[config.mk]
export PLATFORM = ihp-sg13g2
export DESIGN_NAME = mem_access_ctrl
export DESIGN_NICKNAME = d
export VERILOG_FILES = /design/src/rtl/mem_access_ctrl.sv
export SDC_FILE = /design/constraint.sdc
export NUM_CORES = 1
export LEC_CHECK = 0
export BUFFER_PORTS_ARGS = -buffer_cell sg13g2_buf_2
export CORE_UTILIZATION = 58
export DETAILED_ROUTE_END_ITERATION = 7
export PLACE_DENSITY = 0.87
export SYNTH_ARGS = -nofsm -noshare
export SYNTH_HDL_FRONTEND = slang
export SYNTH_SLANG_ARGS = --single-unit
[constraint.sdc]
create_clock -name clk -period 6.4 [get_ports clk]
set_input_delay 0.96 -clock clk [delete_from_list [all_inputs] [get_ports clk]]
set_output_delay 0.96 -clock clk [all_outputs]
set_load 0.02 [all_outputs]
[src/rtl/mem_access_ctrl.sv]
// Memory-stage access controller: drives data cache Rd/Wr requests, holds them
// until cache_Done, stalls the pipeline, and flags misaligned/illegal/timed-out accesses.
module mem_access_ctrl #(
  parameter int TIMEOUT = 64
) (
  input  logic        clk,
  input  logic        rst,
  input  logic        MemRead,
  input  logic        MemWrite,
  input  logic [15:0] ALU_res,
  input  logic [15:0] write_data,
  output logic [15:0] cache_Addr,
  output logic [15:0] cache_DataIn,
  output logic        cache_Rd,
  output logic        cache_Wr,
  input  logic [15:0] cache_DataOut,
  input  logic        cache_Done,
  input  logic        cache_Err,
  output logic [15:0] mem_data,
  output logic        mem_stall,
  output logic        mem_err,
  output logic [15:0] rd_count,
  output logic [15:0] wr_count
);

  // state  | meaning
  // S_IDLE | inputs pass through to the cache; hits complete here
  // S_BUSY | miss outstanding, cache driven from latched request
  // S_ERR  | sticky error, requests blocked until rst
  typedef enum logic [1:0] {S_IDLE, S_BUSY, S_ERR} state_t;

  localparam logic [15:0] TMO_LAST = 16'(TIMEOUT - 1);

  state_t      r_state, w_next;
  logic [15:0] r_addr, r_wdata, r_data, r_tmo, r_rd_cnt, r_wr_cnt;
  logic        r_rd, r_wr;
  logic        w_req, w_illegal, w_latch, w_done_rd, w_done_wr;

  assign w_req     = MemRead | MemWrite;
  assign w_illegal = (MemRead & MemWrite) | (w_req & ALU_res[0]);

  always_comb begin
    w_next       = r_state;
    w_latch      = 1'b0;
    w_done_rd    = 1'b0;
    w_done_wr    = 1'b0;
    cache_Addr   = ALU_res;
    cache_DataIn = write_data;
    cache_Rd     = MemRead;
    cache_Wr     = MemWrite;
    mem_stall    = 1'b0;
    case (r_state)
      S_IDLE: begin
        mem_stall = w_req & ~cache_Done;
        if (w_illegal) begin
          cache_Rd = 1'b0;
          cache_Wr = 1'b0;
          w_next   = S_ERR;
        end else if (w_req) begin
          if (cache_Err) begin
            w_next = S_ERR;
          end else if (cache_Done) begin
            w_done_rd = MemRead;
            w_done_wr = MemWrite;
          end else begin
            w_latch = 1'b1;
            w_next  = S_BUSY;
          end
        end
      end
      S_BUSY: begin
        cache_Addr   = r_addr;
        cache_DataIn = r_wdata;
        cache_Rd     = r_rd;
        cache_Wr     = r_wr;
        mem_stall    = ~cache_Done;
        if (cache_Err) begin
          w_next = S_ERR;
        end else if (cache_Done) begin
          w_done_rd = r_rd;
          w_done_wr = r_wr;
          w_next    = S_IDLE;
        end else if (r_tmo == TMO_LAST) begin
          w_next = S_ERR;
        end
      end
      S_ERR: begin
        cache_Rd  = 1'b0;
        cache_Wr  = 1'b0;
        mem_stall = 1'b1;
      end
      default: w_next = S_IDLE;
    endcase
    // Reset must abort an outstanding request without waiting for a clock edge.
    if (rst) begin
      cache_Rd = 1'b0;
      cache_Wr = 1'b0;
    end
  end

  always_ff @(posedge clk or posedge rst) begin
    if (rst) begin
      r_state  <= S_IDLE;
      r_addr   <= '0;
      r_wdata  <= '0;
      r_rd     <= 1'b0;
      r_wr     <= 1'b0;
      r_data   <= '0;
      r_tmo    <= '0;
      r_rd_cnt <= '0;
      r_wr_cnt <= '0;
    end else begin
      r_state <= w_next;
      if (w_latch) begin
        r_addr  <= ALU_res;
        r_wdata <= write_data;
        r_rd    <= MemRead;
        r_wr    <= MemWrite;
      end
      if (w_done_rd) begin
        r_data <= cache_DataOut;
        if (r_rd_cnt != 16'hFFFF) r_rd_cnt <= r_rd_cnt + 16'd1;
      end
      if (w_done_wr && r_wr_cnt != 16'hFFFF) r_wr_cnt <= r_wr_cnt + 16'd1;
      if (w_latch)                r_tmo <= '0;
      else if (r_state == S_BUSY) r_tmo <= r_tmo + 16'd1;
    end
  end

  assign mem_data = w_done_rd ? cache_DataOut : r_data;
  assign mem_err  = (r_state == S_ERR);
  assign rd_count = r_rd_cnt;
  assign wr_count = r_wr_cnt;

endmodule

==> summary.md, run 1 <==
| Metric | Value |
|---|---|
| Status | `finished, violations left` |
| Failing checks | `fanout limit` |
| Leakage | `~340 nW` |
| Final standard cell area without fillers | `between 10000 and 15000 um2` |
| # fillers | `660` |
| Number of setup buffers added after CTS | `0` |
| Post-detailed-route DRC marker count | `0` |
| Worst Setup SP | `MemRead` |
| Netlist area before placement | `a little under 9000 um2` |
| Compound-cell area share of the yosys netlist | `approximately 2.7%` |
| Chip Width | `158 um` |
| Number of pins exceeding their max-slew limit in the final report | `0` |
| TritonCTS buffer count | `17` |
| Clock transition time at the flip-flop clock pins of the worst setup and hold paths | `roughly 0.04 ns` |
| Crit Reg-Reg Endpoint | `r_wdata[12]` |
| Cell type with the highest aggregate area in the netlist | `sg13g2_dfrbpq_1` |
| Wire length of the first global-routing pass | `between 20000 and 30000 um` |
| CP Data Arrival Time | `about 2.5 ns` |
| Clock Path Buffers | `2` |
| Clock latency at the later pin of the worst-skew pair | `approximately 0.34 ns` |
| Gr ovfl total | `0` |
| Max-fanout violation count | `1` |
| Category of the critical setup timing path | `primary input to primary output` |
| Maximum Capacitance Violations | `0` |
| Worst VDD drop | `between 1500 and 2000 uV` |
| Core ar. | `14800 um2` |
| Minimum clock period | `3.45 ns` |
| Share of synthesized cell area in and, or, nand and nor gates | `between 10% and 20%` |
| Worst setup endpoint | `mem_data[6]` |
| Max Clk Rate | `0.290 GHz` |
| # H-tree levels | `4` |
| Detailed Route WL | `16800 um` |
| Via count of the first global-routing pass | `between 3000 and 4000` |
| Setup repair after global routing missed its margin | `false` |
| Initial DRC Count | `185` |
| Layout cell share with drive strength beyond 1 | `between 20% and 30%` |
| Least-Margin Pin Slew | `~0.57 ns` |
| Root Buffer Master | `sg13g2_buf_4` |
| Height of the die | `158 um` |
| Combinational family with the most area after synthesis | `multiplexers` |
| Post-CTS Hold Buffers | `0` |
| Relative slew margins | `around 77%` |
| Clock skew after layout | `0.00561 ns` |
| Syn avg cell area | `21.4 um2` |
| TritonRoute pass-1 iters | `4` |
| Global-route total usage across every layer | `roughly a tenth` |
| Remaining number of nets flagged by the antenna check after routing | `0` |
| Startpoint of the worst-slack reg-to-reg timing path | `r_state[0]` |
| Most frequently used cell type in the post-synthesis netlist | `sg13g2_dfrbpq_1` |
| Post-CTS sizing | `0` |
| Worst-path maximum fanout | `8` |
| Tap cell instance count | `0` |
| Worst hold path class | `flop to flop` |
| Element type at the critical path end | `primary output` |
| Via density per instance | `6.13` |
| Number of vias after detailed routing | `about 3600` |
| Post-place instance area | `around 10000 um2` |
| Xor-xnor portion of the synthesized cell area | `4.13%` |
| DP Wirelength | `approximately 13000 um` |
| Maximum number of pins on one net before global-route repair | `17` |
| Cell Pwr Density | `122 nW/um2` |
| Final TNS setup | `0 ns` |
| # diodes | `0` |
| Register-to-register setup slack | `4.39 ns` |
| Sequential cell area fraction in the yosys report | `a little under three fifths` |
| Most used standard cells in the synthesized netlist | `100 x sg13g2_dfrbpq_1, 94 x sg13g2_mux2_1, 25 x sg13g2_nor2_1` |
| Primary flip-flop cell chosen by synthesis mapping | `sg13g2_dfrbpq_1` |
| Number of rows created at floorplan | `32` |
| Period Utilization, post-route | `around 54%` |
| I/O pin count | `138` |
| Net count of the mapped netlist | `~460` |
| Antenna violations before repair | `0` |
| Average detailed-routed wire length per instance | `28.7 um` |
| Final setup viols | `0` |
| R2R depth | `7` |
| Routability congestion estimate | `approximately 0.52` |
| Leading post-synthesis cells by cell area | `sg13g2_dfrbpq_1 56%, sg13g2_mux2_1 19%, sg13g2_xor2_1 2.5%` |
| Synth unique cells | `31` |
| Sinks on Clock Net | `100` |
| TritonCTS clock tree | `built` |
| Number of instances in the synthesized netlist | `410` |
| Multiplexer share of the synthesized area | `about 19%` |
| Synthesis Warnings | `1` |
| Fin nets | `~630` |
| Relative area change from synthesis to final layout | `19.5%` |
| Initial standard-cell utilization of the core | `59.3%` |
| Hold Fails Final Rpt | `0` |
| Yosys top cell area share | `55.8%` |
| FF+latch count, synth | `100` |
| Worst Path Required | `about 5.4 ns` |
| Buffers added on ports | `137` |
| DIE AREA | `between 20000 and 25000 um2` |
| Startpoint kind of the worst setup timing path | `primary input` |
[routing by layer]
metal   track usage (%)  routed length, um
Metal2             24.8               9450
Metal3             13.7               7030
Metal4            0.202                331
Metal5                0                  0
[cell usage in the layout (no fill, tap or decap)]
cell type / count
sg13g2_buf_8: 16
sg13g2_a21oi_1: 14
sg13g2_nor2_2: 3
sg13g2_dfrbpq_1: 100
sg13g2_nand4_1: 14
sg13g2_nor2b_2: 1
sg13g2_a21o_1: 2
sg13g2_o21ai_1: 6
sg13g2_nand3_1: 17
sg13g2_nor3_2: 1
sg13g2_buf_2: 137
sg13g2_or2_1: 5
sg13g2_nor4_2: 4
sg13g2_nand2_1: 23
sg13g2_nor4_1: 3
sg13g2_nor2_1: 25
sg13g2_buf_1: 33
sg13g2_nor3_1: 9
sg13g2_xor2_1: 15
sg13g2_a22oi_1: 3
sg13g2_buf_4: 1
sg13g2_and2_1: 5
sg13g2_and4_1: 4
sg13g2_inv_1: 19
sg13g2_nor2b_1: 5
sg13g2_and3_1: 6
sg13g2_or3_1: 1
sg13g2_xnor2_1: 10
sg13g2_mux2_1: 94
sg13g2_or4_1: 3
sg13g2_nand2b_1: 6
[how the worst min path moves through the flow]
stage / start / endpoint / slack, ns / depth (start not counted)
2_1_floorplan: r_addr[0] / r_addr[0] / 0.25 / 1
3_3_place_gp: r_addr[0] / r_addr[0] / 0.27 / 1
3_5_place_dp: r_addr[0] / r_addr[0] / 0.27 / 1
4_1_cts: r_addr[0] / r_addr[0] / 0.29 / 1
5_1_grt: r_addr[0] / r_addr[0] / 0.30 / 1
6_report: r_addr[0] / r_addr[0] / 0.28 / 1
[state kept, by name (all words and copies together) (netlist names)]
signal,count
rd_count,16
r_addr,16
r_wdata,16
r_data,16
r_rd,1
r_state,2
r_wr,1
wr_count,16
r_tmo,16
[kinds of logic after synthesis]
kind of cell | count (synthesis)
AND/OR/NAND/NOR | 135
buffers and inverters | 31
multiplexers | 94
flip-flops | 100
XOR/XNOR | 25
AO/OA/AOI/OAI | 25
[stage by stage]
stage | setup WS, ns | cells | hold slack (ns) | power (mW) | util [%]
2_1_floorplan | 2.67 | 410 | 0.255 | 0.903 | -
3_3_place_gp | 3.08 | 556 | 0.269 | 0.929 | 67.7
5_1_grt | 2.83 | 585 | 0.303 | 1.31 | 70.8
6_report | 2.95 | 585 | 0.283 | 1.28 | 70.8
3_5_place_dp | 2.96 | 556 | 0.275 | 0.932 | 67.7
4_1_cts | 2.96 | 585 | 0.288 | 1.28 | 70.8
[critical path, cell delays in order]
cell            delay, ns
sg13g2_buf_2         0.10
sg13g2_nor2b_2       0.14
sg13g2_a22oi_1       0.15
sg13g2_nor2_1        0.29
sg13g2_buf_1         0.26
sg13g2_buf_1         0.26
sg13g2_mux2_1        0.23
sg13g2_buf_2         0.11
[where the power goes]
group | total [mW] | switching (mW) | internal (mW)
clock network | 0.353 | 0.159 | 0.194
logic | 0.0646 | 0.0346 | 0.0299
registers | 0.859 | 0.00803 | 0.850
total | 1.28 | 0.201 | 1.07
[final cells by class]
class                   instances  area (um2)  share of cell area (%)
clock buffers                  17         392                    3.74
clock inverters                12        65.3                   0.623
inverters                       7        38.1                   0.363
multi-input cells             279        3610                    34.4
flip-flops and latches        100        4900                    46.7
repair buffers                170        1480                    14.1
No activity file was read; power rests on OpenSTA's default activity.
==> run 2, diff against run 1 <==
--- a/config.mk
+++ b/config.mk
@@ -6,9 +6,9 @@
 export NUM_CORES = 1
 export LEC_CHECK = 0
 export BUFFER_PORTS_ARGS = -buffer_cell sg13g2_buf_2
-export CORE_UTILIZATION = 58
+export CORE_UTILIZATION = 48
 export DETAILED_ROUTE_END_ITERATION = 7
-export PLACE_DENSITY = 0.87
+export PLACE_DENSITY = 0.77
 export SYNTH_ARGS = -nofsm -noshare
 export SYNTH_HDL_FRONTEND = slang
 export SYNTH_SLANG_ARGS = --single-unit
==> constraint.sdc (replaced) <==
create_clock -name clk -period 2.8 [get_ports clk]
set_input_delay 0.42 -clock clk [delete_from_list [all_inputs] [get_ports clk]]
set_output_delay 0.42 -clock clk [all_outputs]
set_load 0.02 [all_outputs]
==> summary.md, run 2 (synthesized netlist as in run 1, its figures left out) <==
| Metric | Value |
|---|---|
| Largest stage delay on the critical path | `0.35 ns (was 0.29 ns)` |
| TritonCTS buffer count | `17 (unchanged)` |
| Number of setup buffers added after CTS | `0 (unchanged)` |
| Number of pins exceeding their max-slew limit in the final report | `0 (unchanged)` |
| Relative slew margins | `85.2% (was 77.2%)` |
| DP Wirelength | `12900 um (was 13300 um)` |
| Relative area change from synthesis to final layout | `19.5% (about the same)` |
| Wire length on Metal2 | `9420 um (was 9450 um)` |
| Least-Margin Pin Slew | `0.370 ns (was 0.571 ns)` |
| Post-CTS Hold Buffers | `0 (unchanged)` |
| Startpoint kind of the worst setup timing path | `flop (was primary input)` |
| Clock skew after layout | `0.00675 ns (was 0.00561 ns)` |
| Routing usage on Metal2 | `19.8% (was 24.8%)` |
| Clock Path Buffers | `2 (unchanged)` |
| Leakage | `530 nW (was 341 nW)` |
| Fin nets | `630 (was 629)` |
| TritonCTS clock tree | `built (unchanged)` |
| Number of vias after detailed routing | `3503 (was 3587)` |
| Tap cell instance count | `0 (unchanged)` |
| Category of the critical setup timing path | `flop to primary output (was primary input to primary output)` |
| Register-to-register setup slack | `1.26 ns (was 4.39 ns)` |
| Via density per instance | `5.98 (was 6.13)` |
| Routed length on Metal4 | `186 um (was 331 um)` |
| # fillers | `900 (was 660)` |
| Worst-path maximum fanout | `8 (unchanged)` |
| Element type at the critical path end | `primary output (unchanged)` |
| Metal4 GRT Util | `0% (was 0.202%)` |
| R2R depth | `6 (was 7)` |
| Top library cells by usage in the layout, fill and taps aside | `137 x sg13g2_buf_2, 100 x sg13g2_dfrbpq_1, 94 x sg13g2_mux2_1, 34 x sg13g2_buf_1, 25 x sg13g2_nor2_1 (was 137 x sg13g2_buf_2, 100 x sg13g2_dfrbpq_1, 94 x sg13g2_mux2_1, 33 x sg13g2_buf_1, 25 x sg13g2_nor2_1)` |
| Initial standard-cell utilization of the core | `49.2% (was 59.3%)` |
| Global-route total usage across every layer | `7.53% (was 9.35%)` |
| Crit path cell chain | `nor2_1 -> a22oi_1 -> nor2_1 -> buf_1 -> mux2_1 -> buf_2 (was buf_2 -> nor2b_2 -> a22oi_1 -> nor2_1 -> buf_1 -> buf_1 -> mux2_1 -> buf_2)` |
| Via count of the first global-routing pass | `3694 (was 3835)` |
| Detailed Route WL | `16200 um (was 16800 um)` |
| Max Clk Rate | `0.448 GHz` |
| GR Metal3 Demand/Resource | `11.3% (was 13.7%)` |
| Switching Power | `0.446 mW (was 0.201 mW)` |
| TritonRoute pass-1 iters | `5 (was 4)` |
| Setup repair after global routing missed its margin | `false (unchanged)` |
| Clock transition time at the flip-flop clock pins of the worst setup and hold paths | `0.04 ns (about the same)` |
| Most Used Layer, Global Route | `Metal2 (unchanged)` |
| Period Utilization, post-route | `about four fifths` |
| Register share of total power | `67.6% (was 67.3%)` |
| Core ar. | `17800 um2 (was 14800 um2)` |
| Worst hold path class | `flop to flop (unchanged)` |
| Maximum number of pins on one net before global-route repair | `17 (unchanged)` |
| DIE AREA | `29000 um2 (was 25000 um2)` |
| Average detailed-routed wire length per instance | `27.6 um (was 28.7 um)` |
| Switching portion of total power | `15.4% (was 15.8%)` |
| Status | `finished, violations left (unchanged)` |
| Wire length of the first global-routing pass | `25300 um (was 26500 um)` |
| Sinks on Clock Net | `100 (unchanged)` |
| Failing checks | `fanout limit (unchanged)` |
| P_int | `2.46 mW (was 1.07 mW)` |
| Number of rows created at floorplan | `35 (was 32)` |
| Post-detailed-route DRC marker count | `0 (unchanged)` |
| Layout cell share with drive strength beyond 1 | `27.8% (was 27.9%)` |
| # H-tree levels | `4 (unchanged)` |
| Post-layout worst setup margin | `0.569 ns (was 2.95 ns)` |
| Placement Setup Slack | `0.605 ns (was 2.96 ns)` |
| Max-fanout violation count | `1 (unchanged)` |
| Crit Reg-Reg Endpoint | `r_wdata[0] (was r_wdata[12])` |
| Chip Width | `170 um (was 158 um)` |
| Clock latency at the later pin of the worst-skew pair | `0.33 ns (was 0.34 ns)` |
| # diodes | `0 (unchanged)` |
| Critical Path Slowest Stage Cell | `sg13g2_nor2_1 (unchanged)` |
| Most common cell type on the critical path | `sg13g2_nor2_1` |
| Total stage count of the critical path | `6 (was 8)` |
| Startpoint of the worst-slack reg-to-reg timing path | `r_state[0] (unchanged)` |
| Worst Path Required | `2.38 ns (was 5.44 ns)` |
| Maximum Capacitance Violations | `0 (unchanged)` |
| Remaining number of nets flagged by the antenna check after routing | `0 (unchanged)` |
| I/O pin count | `138 (unchanged)` |
| Routability congestion estimate | `0.552 (was 0.522)` |
| Crit path max-delay family | `simple AND/OR/NAND/NOR gates (was buffers and inverters)` |
| Hold Fails Final Rpt | `0 (unchanged)` |
| Buffering stage count on the worst path with inverters included | `2 (was 4)` |
| Worst Setup SP | `r_state[0] (was MemRead)` |
| Buffers added on ports | `137 (unchanged)` |
| Initial DRC Count | `155 (was 185)` |
| Worst setup endpoint | `mem_data[13] (was mem_data[6])` |
| Cell Pwr Density | `277 nW/um2 (was 122 nW/um2)` |
| Most common cell after layout, fill and taps aside | `sg13g2_buf_2 (unchanged)` |
| Height of the die | `170 um (was 158 um)` |
| Final setup viols | `0 (unchanged)` |
| Worst VDD drop | `2920 uV (was 1810 uV)` |
| Minimum clock period | `roughly 2.2 ns` |
| Metal3 routed WL | `6560 um (was 7030 um)` |
| Combinational share of power | `5.0% (was 5.1%)` |
| Post-CTS sizing | `0 (unchanged)` |
| Gr ovfl total | `0 (unchanged)` |
| Final TNS setup | `0 ns (unchanged)` |
| Root Buffer Master | `sg13g2_buf_4 (unchanged)` |
| Antenna violations before repair | `0 (unchanged)` |
| Clock share of power | `27.4% (was 27.7%)` |
| CP Data Arrival Time | `1.81 ns (was 2.49 ns)` |
[run 2: cell types whose count changed in the layout (fill, tap and decap cells not counted)]
cell,previous run,this run
sg13g2_buf_1,33,34
[run 2: power groups by stage]
stage | Sequential [mW] | Clock [mW] | Combinational [mW]
4_1_cts | 1.96 | 0.820 | 0.147
5_1_grt | 1.96 | 0.876 | 0.158
3_5_place_dp | 1.98 | 0 | 0.146
6_report | 1.96 | 0.795 | 0.145
2_1_floorplan | 1.99 | 0 | 0.0779
3_3_place_gp | 1.98 | 0 | 0.142
[run 2: metal layers]
metal / share of wire [%] / up-vias
Metal1: - / 1864
Metal2: 58 / 1588
Metal3: 41 / 48
Metal4: 1.2 / 3
Metal5: 0.037 / -
[run 2: layout make-up]
class	count	area (um2)	area share, %
sequential	100	4900	46.7
multi-input combinational	279	3610	34.4
timing repair buffer	171	1490	14.2
clock buffer	17	392	3.74
clock inverter	12	65.3	0.623
inverter	7	38.1	0.363
[run 2: metrics by stage]
step / cell area [um2] / utilization, % / power (mW) / cells / hold WS, ns
2_1_floorplan: 8780 / - / 2.06 / 410 / 0.255
3_3_place_gp: 10000 / 56.2 / 2.12 / 557 / 0.265
3_5_place_dp: 10000 / 56.2 / 2.13 / 557 / 0.272
4_1_cts: 10500 / 58.8 / 2.93 / 586 / 0.263
5_1_grt: 10500 / 58.8 / 3.00 / 586 / 0.242
6_report: 10500 / 58.8 / 2.90 / 586 / 0.282
[run 2: worst min-delay path by stage]
stage | start | endpoint | slack, ns | depth (start not counted)
3_3_place_gp | r_addr[0] | r_addr[0] | 0.26 | 1
4_1_cts | write_data[8] | r_wdata[8] | 0.26 | 2
5_1_grt | ALU_res[13] | r_addr[13] | 0.24 | 2
2_1_floorplan | r_addr[0] | r_addr[0] | 0.25 | 1
3_5_place_dp | r_addr[0] | r_addr[0] | 0.27 | 1
6_report | r_addr[0] | r_addr[0] | 0.28 | 1
==> run 3, diff against run 2 <==
--- a/config.mk
+++ b/config.mk
@@ -5,8 +5,9 @@
 export SDC_FILE = /design/constraint.sdc
 export NUM_CORES = 1
 export LEC_CHECK = 0
+export ABC_AREA = 1
 export BUFFER_PORTS_ARGS = -buffer_cell sg13g2_buf_2
-export CORE_UTILIZATION = 48
+export CORE_UTILIZATION = 49
 export DETAILED_ROUTE_END_ITERATION = 7
 export PLACE_DENSITY = 0.77
 export SYNTH_ARGS = -nofsm -noshare
==> constraint.sdc (replaced) <==
create_clock -name clk -period 2 [get_ports clk]
set_input_delay 0.3 -clock clk [delete_from_list [all_inputs] [get_ports clk]]
set_output_delay 0.3 -clock clk [all_outputs]
set_load 0.02 [all_outputs]
==> summary.md, run 3 <==
| Metric | Value |
|---|---|
| Status | `finished, violations left (unchanged)` |
| Failing checks | `fanout limit (unchanged)` |
| Number of vias after detailed routing | `4176 (was 3503)` |
| Global-route total usage across every layer | `7.75% (was 7.53%)` |
| Net count of the mapped netlist | `624 (was 464)` |
| Max Clk Rate | `around 0.53 GHz` |
| Worst Setup SP | `r_state[0] (unchanged)` |
| Buffering stage count on the worst path with inverters included | `6 (was 2)` |
| Top library cells by usage in the layout, fill and taps aside | `147 x sg13g2_buf_2, 100 x sg13g2_dfrbpq_1, 82 x sg13g2_inv_1, 80 x sg13g2_nand2_1, 65 x sg13g2_nor2_1 (was 137 x sg13g2_buf_2, 100 x sg13g2_dfrbpq_1, 94 x sg13g2_mux2_1, 34 x sg13g2_buf_1, 25 x sg13g2_nor2_1)` |
| CP Data Arrival Time | `1.57 ns (was 1.81 ns)` |
| Synthesis Warnings | `1 (unchanged)` |
| Syn avg cell area | `15.9 um2 (was 21.4 um2)` |
| Final setup viols | `0 (unchanged)` |
| Gr ovfl total | `0 (unchanged)` |
| Via count of the first global-routing pass | `4263 (was 3694)` |
| Remaining number of nets flagged by the antenna check after routing | `0 (unchanged)` |
| Startpoint of the worst-slack reg-to-reg timing path | `rd_count[0] (was r_state[0])` |
| # fillers | `951 (was 900)` |
| Number of pins exceeding their max-slew limit in the final report | `0 (unchanged)` |
| Leakage | `491 nW (was 530 nW)` |
| Pwr Total | `3.89 mW (was 2.90 mW)` |
| Critical Path Slowest Stage Cell | `sg13g2_dfrbpq_1 (was sg13g2_nor2_1)` |
| Clock Path Buffers | `2 (unchanged)` |
| Height of the die | `171 um (was 170 um)` |
| Primary flip-flop cell chosen by synthesis mapping | `sg13g2_dfrbpq_1 (unchanged)` |
| Core ar. | `17900 um2 (was 17800 um2)` |
| Number of instances in the synthesized netlist | `570 (was 410)` |
| Worst hold path class | `primary input to flop (was flop to flop)` |
| Buffers added on ports | `137 (unchanged)` |
| Most used standard cells in the synthesized netlist | `100 x sg13g2_dfrbpq_1, 81 x sg13g2_nand2_1, 71 x sg13g2_inv_1 (was 100 x sg13g2_dfrbpq_1, 94 x sg13g2_mux2_1, 25 x sg13g2_nor2_1)` |
| Clock transition time at the flip-flop clock pins of the worst setup and hold paths | `0.04 ns (about the same)` |
| Most frequently used cell type in the post-synthesis netlist | `sg13g2_dfrbpq_1 (unchanged)` |
| Post-CTS Hold Buffers | `0 (unchanged)` |
| Leading post-synthesis cells by cell area | `sg13g2_dfrbpq_1 54%, sg13g2_nand2_1 6.5%, sg13g2_nor2_1 5.3% (was sg13g2_dfrbpq_1 56%, sg13g2_mux2_1 19%, sg13g2_xor2_1 2.5%)` |
| Crit path max-delay family | `buffers and inverters (was simple AND/OR/NAND/NOR gates)` |
| TritonRoute pass-1 iters | `4 (was 5)` |
| Maximum number of pins on one net before global-route repair | `17 (unchanged)` |
| Worst VDD drop | `3640 uV (was 2920 uV)` |
| Max-fanout violation count | `1 (unchanged)` |
| Startpoint kind of the worst setup timing path | `flop (unchanged)` |
| Cell Pwr Density | `353 nW/um2 (was 277 nW/um2)` |
| Element type at the critical path end | `primary output (unchanged)` |
| Chip Width | `171 um (was 170 um)` |
| Routability congestion estimate | `0.543 (was 0.552)` |
| Most common cell after layout, fill and taps aside | `sg13g2_buf_2 (unchanged)` |
| Least-Margin Pin Slew | `0.286 ns (was 0.370 ns)` |
| Largest stage delay on the critical path | `0.21 ns (was 0.35 ns)` |
| Period Utilization, post-route | `around 93%` |
| Root Buffer Master | `sg13g2_buf_4 (unchanged)` |
| DP Wirelength | `13900 um (was 12900 um)` |
| Min-Delay Startpoint | `ALU_res[10] (was r_addr[0])` |
| TritonCTS clock tree | `built (unchanged)` |
| Detailed Route WL | `17000 um (was 16200 um)` |
| Most common cell type on the critical path | `sg13g2_buf_2 (was sg13g2_nor2_1)` |
| Worst-path maximum fanout | `8 (unchanged)` |
| Relative slew margins | `88.6% (was 85.2%)` |
| Cell type with the highest aggregate area in the netlist | `sg13g2_dfrbpq_1 (unchanged)` |
| Synth unique cells | `28 (was 31)` |
| Netlist area before placement | `9060 um2 (was 8780 um2)` |
| FF+latch count, synth | `100 (unchanged)` |
| Layout cell share with drive strength beyond 1 | `25.8% (was 27.8%)` |
| Final TNS setup | `0 ns (unchanged)` |
| Crit path cell chain | `inv_1 -> nor2_2 -> buf_2 -> buf_2 -> buf_1 -> buf_2 -> nand2_1 -> o21ai_1 -> buf_2 (was nor2_1 -> a22oi_1 -> nor2_1 -> buf_1 -> mux2_1 -> buf_2)` |
| Worst Path Required | `1.70 ns (was 2.38 ns)` |
| Clock skew after layout | `0.00404 ns (was 0.00675 ns)` |
| I/O pin count | `138 (unchanged)` |
| Average detailed-routed wire length per instance | `21.9 um (was 27.6 um)` |
| Yosys top cell area share | `54.1% (was 55.8%)` |
| Minimum clock period | `approximately 1.9 ns` |
| Hold Fails Final Rpt | `0 (unchanged)` |
| Initial standard-cell utilization of the core | `50.6% (was 49.2%)` |
| Worst hold margin | `0.141 ns (was 0.282 ns)` |
| Tap cell instance count | `0 (unchanged)` |
| Share of synthesized cell area in and, or, nand and nor gates | `22.4% (was 14.8%)` |
| TritonCTS buffer count | `17 (unchanged)` |
| Maximum Capacitance Violations | `0 (unchanged)` |
| Multiplexer share of the synthesized area | `3.20% (was 19.4%)` |
| Compound-cell area share of the yosys netlist | `9.35% (was 2.73%)` |
| Number of rows created at floorplan | `35 (unchanged)` |
| # diodes | `0 (unchanged)` |
| Xor-xnor portion of the synthesized cell area | `4.01% (was 4.13%)` |
| Fin nets | `819 (was 630)` |
| Sequential cell area fraction in the yosys report | `54.1% (was 55.8%)` |
| Combinational family with the most area after synthesis | `simple AND/OR/NAND/NOR gates (was multiplexers)` |
| Initial DRC Count | `189 (was 155)` |
| Antenna violations before repair | `0 (unchanged)` |
| DIE AREA | `29200 um2 (was 29000 um2)` |
| Category of the critical setup timing path | `flop to primary output (unchanged)` |
| Post-detailed-route DRC marker count | `0 (unchanged)` |
| Sinks on Clock Net | `100 (unchanged)` |
| Relative area change from synthesis to final layout | `21.6% (was 19.5%)` |
| Wire length of the first global-routing pass | `26500 um (was 25300 um)` |
| # H-tree levels | `4 (unchanged)` |
| Via density per instance | `5.39 (was 5.98)` |
| Clock latency at the later pin of the worst-skew pair | `0.33 ns (about the same)` |
==> run 3: cell types whose count changed in the layout (fill, tap and decap cells not counted), moves of 8 or more <==
cell	previous run	this run
sg13g2_mux2_1	94	16
sg13g2_nand4_1	14	5
sg13g2_nor2_1	25	65
sg13g2_nor3_1	9	17
sg13g2_a21oi_1	14	41
sg13g2_nand2_2	0	24
sg13g2_o21ai_1	6	47
sg13g2_inv_1	19	82
sg13g2_buf_2	137	147
sg13g2_nand2_1	23	80
sg13g2_buf_1	34	52
==> run 3: power by group <==
part	switching [mW]	total [mW]	internal [mW]
clock	0.480	1.10	0.621
sequential	0.00183	2.62	2.62
combinational	0.0972	0.166	0.0686
==> run 3: layout make-up <==
type | instances | area [um2] | share of cell area (%)
clock inverters | 12 | 65.3 | 0.593
multi-input cells | 374 | 3530 | 32.1
clock buffers | 17 | 392 | 3.56
repair buffers | 201 | 1740 | 15.8
flip-flops and latches | 100 | 4900 | 44.5
inverters | 71 | 388 | 3.52
==> run 3: timing repair <==
item | CTS | global route
setup buffers | 0 | 6
pin swaps | 0 | 5
endpoints found under the setup margin | 25 | 46
resized for setup | 3 | 8
==> run 3: final timing paths <==
path	end	slack, ns	cells past startpoint
worst max-delay path	cache_DataIn[13]	0.13	9
worst min-delay path	r_addr[10]	0.14	3
worst max register to register	rd_count[2]	0.19	11
worst min register to register	r_addr[0]	0.29	2
max in group asynchronous	rd_count[3]	1.25	4
min in group asynchronous	r_data[15]	0.37	3
==> run 3: metal layers <==
layer / part of all wire, % / wire, um / vias to the layer above / global-route usage, %
Metal1: - / - / 2309 / -
Metal2: 58 / 9910 / 1800 / 20.7
Metal3: 39 / 6700 / 67 / 11.3
Metal4: 2.1 / 361 / 0 / 0.0625
Metal5: 0 / 0 / - / 0
==> run 3: through the flow <==
| step | cells | util, % | instance area [um2] | setup slack, ns |
|---|---|---|---|---|
| global route | 775 | 61.5 | 11000 | -0.0139 |
| finish | 775 | 61.5 | 11000 | 0.131 |
| floorplan | 570 | - | 9060 | 0.380 |
| detailed placement | 740 | 58.6 | 10500 | 0.0462 |
| global placement | 740 | 58.6 | 10500 | 0.238 |
| CTS | 769 | 61.2 | 11000 | 0.00384 |
==> run 3: cells by family (layout without fill, tap and decap cells) <==
logic type                after synthesis  count (layout)
and+or+nand+nor                       241             241
DFF                                   100             100
buffers and inverters                  96             301
AOI/OAI and AO/OA                      92              92
xor gates and xnor gates               25              25
muxes                                  16              16
==> run 3: worst reg2reg max path, stage delays in order (launching register included) <==
cell and delay [ns]:
sg13g2_dfrbpq_1 0.24, sg13g2_nand3_1 0.13, sg13g2_nor2b_1 0.15, sg13g2_nand4_1 0.19, sg13g2_nor3_2 0.19, sg13g2_nand4_1 0.22, sg13g2_nor2b_2 0.11, sg13g2_nand2_1 0.08
sg13g2_nand2_2 0.08, sg13g2_buf_1 0.18, sg13g2_nand2_1 0.09, sg13g2_o21ai_1 0.05
